<file path="src/rtl/trng_osc_sampler.sv">
// Sequences ring-oscillator entropy cells through reset/free-run phases, samples and XOR-folds
// their outputs, packs bits into words and guards the stream with a repetition-count test.
module trng_osc_sampler #(
    parameter int N_CELLS   = 4,
    parameter int WORD_W    = 32,
    parameter int RST_CYC   = 4,
    parameter int OSC_CYC   = 16,
    parameter int REP_LIMIT = 32
) (
    input  logic               clk,
    input  logic               rst_n,
    input  logic               en,
    input  logic [N_CELLS-1:0] osc_in,
    output logic               cell_t,
    output logic               cell_i1,
    output logic               cell_i2,
    output logic [WORD_W-1:0]  rnd_data,
    output logic               rnd_valid,
    input  logic               rnd_ready,
    output logic               health_fail
);

    localparam int CNT_MAX = (RST_CYC > OSC_CYC) ? RST_CYC : OSC_CYC;
    localparam int CNT_W   = $clog2(CNT_MAX + 1);
    localparam int BIT_W   = $clog2(WORD_W + 1);
    localparam int REP_W   = $clog2(REP_LIMIT + 1);

    typedef enum logic [2:0] {IDLE, CRST, RUN, SAMP, HOLD} state_t;

    state_t             state;
    logic [N_CELLS-1:0] osc_m;
    logic [N_CELLS-1:0] osc_s;
    logic [CNT_W-1:0]   cnt;
    logic [BIT_W-1:0]   bit_cnt;
    logic [WORD_W-1:0]  sh;
    logic [REP_W-1:0]   rep_cnt;
    logic               last_bit;
    logic               raw_bit;
    logic [REP_W-1:0]   rep_next;
    logic               word_done;

    // Oscillator outputs are asynchronous; two flops before any use.
    always_ff @(posedge clk) begin
        if (!rst_n) begin
            osc_m <= '0;
            osc_s <= '0;
        end else begin
            osc_m <= osc_in;
            osc_s <= osc_m;
        end
    end

    always_comb begin
        raw_bit   = ^osc_s;
        rep_next  = (rep_cnt != '0 && raw_bit == last_bit) ? rep_cnt + REP_W'(1) : REP_W'(1);
        word_done = (bit_cnt == BIT_W'(WORD_W - 1));
    end

    always_ff @(posedge clk) begin
        if (!rst_n) begin
            state       <= IDLE;
            cnt         <= '0;
            bit_cnt     <= '0;
            sh          <= '0;
            rep_cnt     <= '0;
            last_bit    <= 1'b0;
            cell_t      <= 1'b0;
            cell_i1     <= 1'b0;
            cell_i2     <= 1'b0;
            rnd_data    <= '0;
            rnd_valid   <= 1'b0;
            health_fail <= 1'b0;
        end else begin
            cell_i2 <= 1'b0;
            // Dropping en mid-word abandons the partial word; the repetition history survives.
            if (!en && (state == CRST || state == RUN || state == SAMP)) begin
                state   <= IDLE;
                cnt     <= '0;
                bit_cnt <= '0;
                sh      <= '0;
                cell_t  <= 1'b0;
                cell_i1 <= 1'b0;
            end else begin
                case (state)
                    IDLE: begin
                        if (en && !health_fail) begin
                            state <= CRST;
                            cnt   <= '0;
                        end
                    end
                    CRST: begin
                        if (cnt == CNT_W'(RST_CYC - 1)) begin
                            state   <= RUN;
                            cnt     <= '0;
                            cell_t  <= 1'b1;
                            cell_i1 <= 1'b1;
                        end else begin
                            cnt <= cnt + CNT_W'(1);
                        end
                    end
                    RUN: begin
                        if (cnt == CNT_W'(OSC_CYC - 1)) begin
                            state <= SAMP;
                            cnt   <= '0;
                        end else begin
                            cnt <= cnt + CNT_W'(1);
                        end
                    end
                    SAMP: begin
                        rep_cnt  <= rep_next;
                        last_bit <= raw_bit;
                        cell_t   <= 1'b0;
                        cell_i1  <= 1'b0;
                        cnt      <= '0;
                        // A health failure outranks a completed word.
                        if (rep_next >= REP_W'(REP_LIMIT)) begin
                            health_fail <= 1'b1;
                            state       <= IDLE;
                            sh          <= '0;
                            bit_cnt     <= '0;
                        end else if (word_done) begin
                            rnd_data  <= {sh[WORD_W-2:0], raw_bit};
                            rnd_valid <= 1'b1;
                            state     <= HOLD;
                            sh        <= '0;
                            bit_cnt   <= '0;
                        end else begin
                            sh      <= {sh[WORD_W-2:0], raw_bit};
                            bit_cnt <= bit_cnt + BIT_W'(1);
                            state   <= CRST;
                        end
                    end
                    HOLD: begin
                        if (rnd_ready) begin
                            rnd_valid <= 1'b0;
                            cnt       <= '0;
                            state     <= en ? CRST : IDLE;
                        end
                    end
                    default: state <= IDLE;
                endcase
            end
        end
    end

endmodule

</file>
<file path="config.mk">
export PLATFORM = asap7
export DESIGN_NAME = trng_osc_sampler
export DESIGN_NICKNAME = d
export VERILOG_FILES = /design/src/rtl/trng_osc_sampler.sv
export SDC_FILE = /design/constraint.sdc
export NUM_CORES = 1
export LEC_CHECK = 0
export ABC_AREA = 1
export BUFFER_PORTS_ARGS = -buffer_cell BUFx2_ASAP7_75t_R
export CORE_MARGIN = 2
export CORE_UTILIZATION = 58
export CORNER = TC
export CTS_CLUSTER_DIAMETER = 10
export DETAILED_ROUTE_END_ITERATION = 7
export HOLD_SLACK_MARGIN = 5.0
export PLACE_DENSITY = 0.88
export SETUP_SLACK_MARGIN = 20.0
export SYNTH_ARGS = -nofsm -noshare
export SYNTH_HDL_FRONTEND = slang
export SYNTH_SLANG_ARGS = --single-unit
</file>
<file path="constraint.sdc">
# times in ps, capacitances in fF
create_clock -name clk -period 390 [get_ports clk]
set_input_delay 39 -clock clk [delete_from_list [all_inputs] [get_ports clk]]
set_output_delay 39 -clock clk [all_outputs]
set_load 1 [all_outputs]
</file>
==> results.md <==
* Status: finished clean
* Clock sinks at 95
* Critical path, cell by cell: INVx2 -> AND3x1 -> INVx2 -> AOI21x1 -> NAND3x2 -> BUFx6f -> AND2x2 -> NOR2x2
* CP dominant cell by count: INVx2
* Slew HR at 42.9%
* Clk_skew at 4.65 ps
* Num CTS Buffers at 9
* Largest net degree at the start of global routing at 42
* Clock slew at reported path FFs at 28 ps
* Startpoint Class: flip-flop
* R2r worst-path depth at 8
* Pleak at 71.3 nW
* Crit-path leading delay family: simple AND/OR/NAND/NOR gates
* Initial Util at 59.8%
* 1st-pass router iterations at 3
* RSZ-0062 raised after global routing: no
* Clk Latency, worst-skew pair at 65 ps
* ANT cells at 0
* Initial DRC Count at 102
* Post-CTS setup buffer count at 0
* Worst-Margin Slew at 183 ps
* Area leader, netlist: DFFHQNx1
* Die X at 14.8 um
* Layout fillers at 570
* Setup crit end kind: flip-flop
* Multi-input gate area at 32.9 sq um
* IO Port Bufs at 43
* Worst hold margin at 13.9 ps
* PnR worst setup slack at 44.5 ps
* Vias per inst at 6.35
* Worst Setup EP: rnd_data[5]$_SDFFE_PN0P_
* Core area at 113 sq um
* Clk buf depth at 2
* Vias in the first global route at 3,874
* Worst Path Required at 442 ps
* Area growth syn-to-layout at 8.93%
* Gpl congestion at 0.520
* Row count at 39
* Critical Path AT at 397 ps
* Sequential fraction of the synthesis area at 41.2%
* Pre-CTS setup slack at 53.8 ps
* H-Tree Depth at 3
* Grt total ovfl at 0
* M4 Usage GRT at 2.17%
* Hold crit path type: in2reg
* Worst Setup Path Type: reg2reg
* Avg WL per Cell at 1.59 um
* Critical R2R Capture: rnd_data[5]$_SDFFE_PN0P_
* CTS tree: built
* Routed wire length at 1.01 mm
* Critical path depth at 8
* Fin Setup TNS at 0 ps
* Hold Vio Cnt, Final at 0
* First-pass GRT wire length at 1.70 mm
* Pwr dens at 8160 mW/mm^2
* Seq cells post-synth at 95
* Syn nets at 517
* Max Freq at 2890 MHz
* Placed Area at 71.1 sq um
* Layout net count at 560
* M2 Use GR at 12.3%
* Syn avg cell area at 0.132 sq um
* Clk root buf: BUFx4
* MaxCap Viol Count at 0
* # IOs at 45
* Busiest grt layer: M3
* Routed M4 length at 78 um
* M3 GRT Util at 12.3%
* Mapped Cells at 509
* Crit-path max FO at 41
* Final period util at 88.6%
* FF-to-FF setup slack at 44 ps
* Die Area at 218 sq um
* CP max stage cell: DFFHQNx1
* Slowest cell delay on critical path at 76 ps
* Worst reg2reg startpoint: state[1]$_SDFFE_PP0P_
* Yosys warns at 1
* Post-route DRC at 0
* Setup violators final at 0
* Reg area at 27.7 sq um
* Final min period at 346 ps
* Synth top area cells: DFFHQNx1, NOR2x2, OAI21x1
* Cell area after layout at 73.3 sq um
* Slew Limit Fails at 0
* Chip height at 14.8 um
* DR WL M3 at 524 um
* Dpl hpwl at 756 um
* Total track usage at 5.83%
* Vias after detailed routing at 4,027
* Buf+Inv Stages, Crit Path at 3
* Wire length on M2 at 382 um
* Netlist cell types at 30
* Fraction of layout cells with a size suffix above 1 at 35.8%
* Synthesized area at 67.3 sq um
* Share of the synthesized area in the top cell type at 41.2%
* Maximum VDD drop at 0.00384 V
* ANT nets after route at 0
* CP startpoint: state[1]$_SDFFE_PP0P_
## power by group
part | switching [mW] | internal (mW)
registers | 0.00927 | 0.299
logic | 0.0840 | 0.0445
clock network | 0.0927 | 0.0685
## sequential cells by signal, indices dropped and copies added (netlist names)
signal and count:
rnd_data 32, state 3, osc_m 4, cell_i1 1, rnd_valid 1, bit_cnt 6, health_fail 1, cnt 5
last_bit 1, sh 31, osc_s 4, rep_cnt 6
## layout make-up
| class | count | area share, % |
|---|---|---|
| timing repair buffer | 58 | 6.07 |
| tie | 1 | 0.0597 |
| multi-input combinational | 290 | 44.9 |
| clock inverter | 2 | 0.199 |
| clock buffer | 13 | 2.01 |
| inverter | 97 | 5.85 |
| tap | 78 | 3.10 |
| sequential | 95 | 37.8 |
## what timing repair did
action,in CTS,in global routing
resized for setup,0,0
hold buffers,4,4
hold endpoints to repair,4,4
## placed cells by master, fill, tap and decap left out, types with 3 or more instances in the layout
master	n
BUFx4f	3
INVx1	94
OA21x2	10
AOI21x1	11
BUFx2	51
AND2x4	29
DFFHQNx1	95
INVx2	3
BUFx4	9
NOR2x2	31
AO21x1	12
AND2x2	47
NOR2x1	24
BUFx3	5
OAI21x1	37
AO32x1	33
NAND2x1	19
NOR3x1	3
OA211x2	3
AND3x1	12
AND4x1	3
## how the worst min path moves through the flow
stage                                           to  slack [ps]                start  depth (start not counted)
after floorplan                osc_m[0]$_SDFF_PN0_          45            osc_in[0]                          1
after global placement         osc_s[3]$_SDFF_PN0_          49  osc_m[3]$_SDFF_PN0_                          1
after detailed placement       osc_s[2]$_SDFF_PN0_          49  osc_m[2]$_SDFF_PN0_                          1
after CTS                      osc_m[3]$_SDFF_PN0_           6            osc_in[3]                          3
after global routing      rnd_data[0]$_SDFFE_PN0P_          11                   en                          3
final                     rnd_data[0]$_SDFFE_PN0P_          14                   en                          3
## routing by layer
metal	share of wire (%)	up-vias
M4	7.7	32
M6	0	0
M1	-	1699
M3	52	166
M7	0	-
M2	38	2130
M5	2.4	0
## cells by family after synthesis
family | after synthesis | share of synthesized area (%)
simple gates | 175 | 28.9
other cells | 1 | 0.0650
compound gates | 110 | 18.8
buf+inv | 123 | 9.84
flops | 95 | 41.2
xor+xnor | 5 | 1.26
## per-stage QoR
step | instances | util (%) | power (mW)
after detailed placement | 611 | 63.1 | 0.448
final | 634 | 65.1 | 0.598
after floorplan | 509 | - | 0.437
after CTS | 630 | 64.8 | 0.598
after global placement | 611 | 63.1 | 0.445
after global routing | 634 | 65.1 | 0.615
## worst min-delay path, stage by stage
cell and delay, ps:
BUFx2 23, NAND3x1 21, AOI21x1 11
## synth_stat cells, drive strengths merged
| library cell | count |
|---|---|
| OR3 | 2 |
| AND2 | 76 |
| OR4 | 2 |
| DFFHQN | 95 |
| AOI221 | 2 |
| XNOR2 | 2 |
| OAI21 | 37 |
| NAND3 | 3 |
| NOR3 | 3 |
| OA211 | 3 |
| TIELO | 1 |
| NAND2 | 19 |
| AND4 | 3 |
| XOR2 | 3 |
| BUF | 26 |
| AOI211 | 2 |
| AOI21 | 11 |
| NOR2 | 55 |
| AND3 | 12 |
| AO32 | 33 |
| OA21 | 10 |
| AO21 | 12 |
| INV | 97 |
Note: power is estimated with default switching activity, not from simulation.
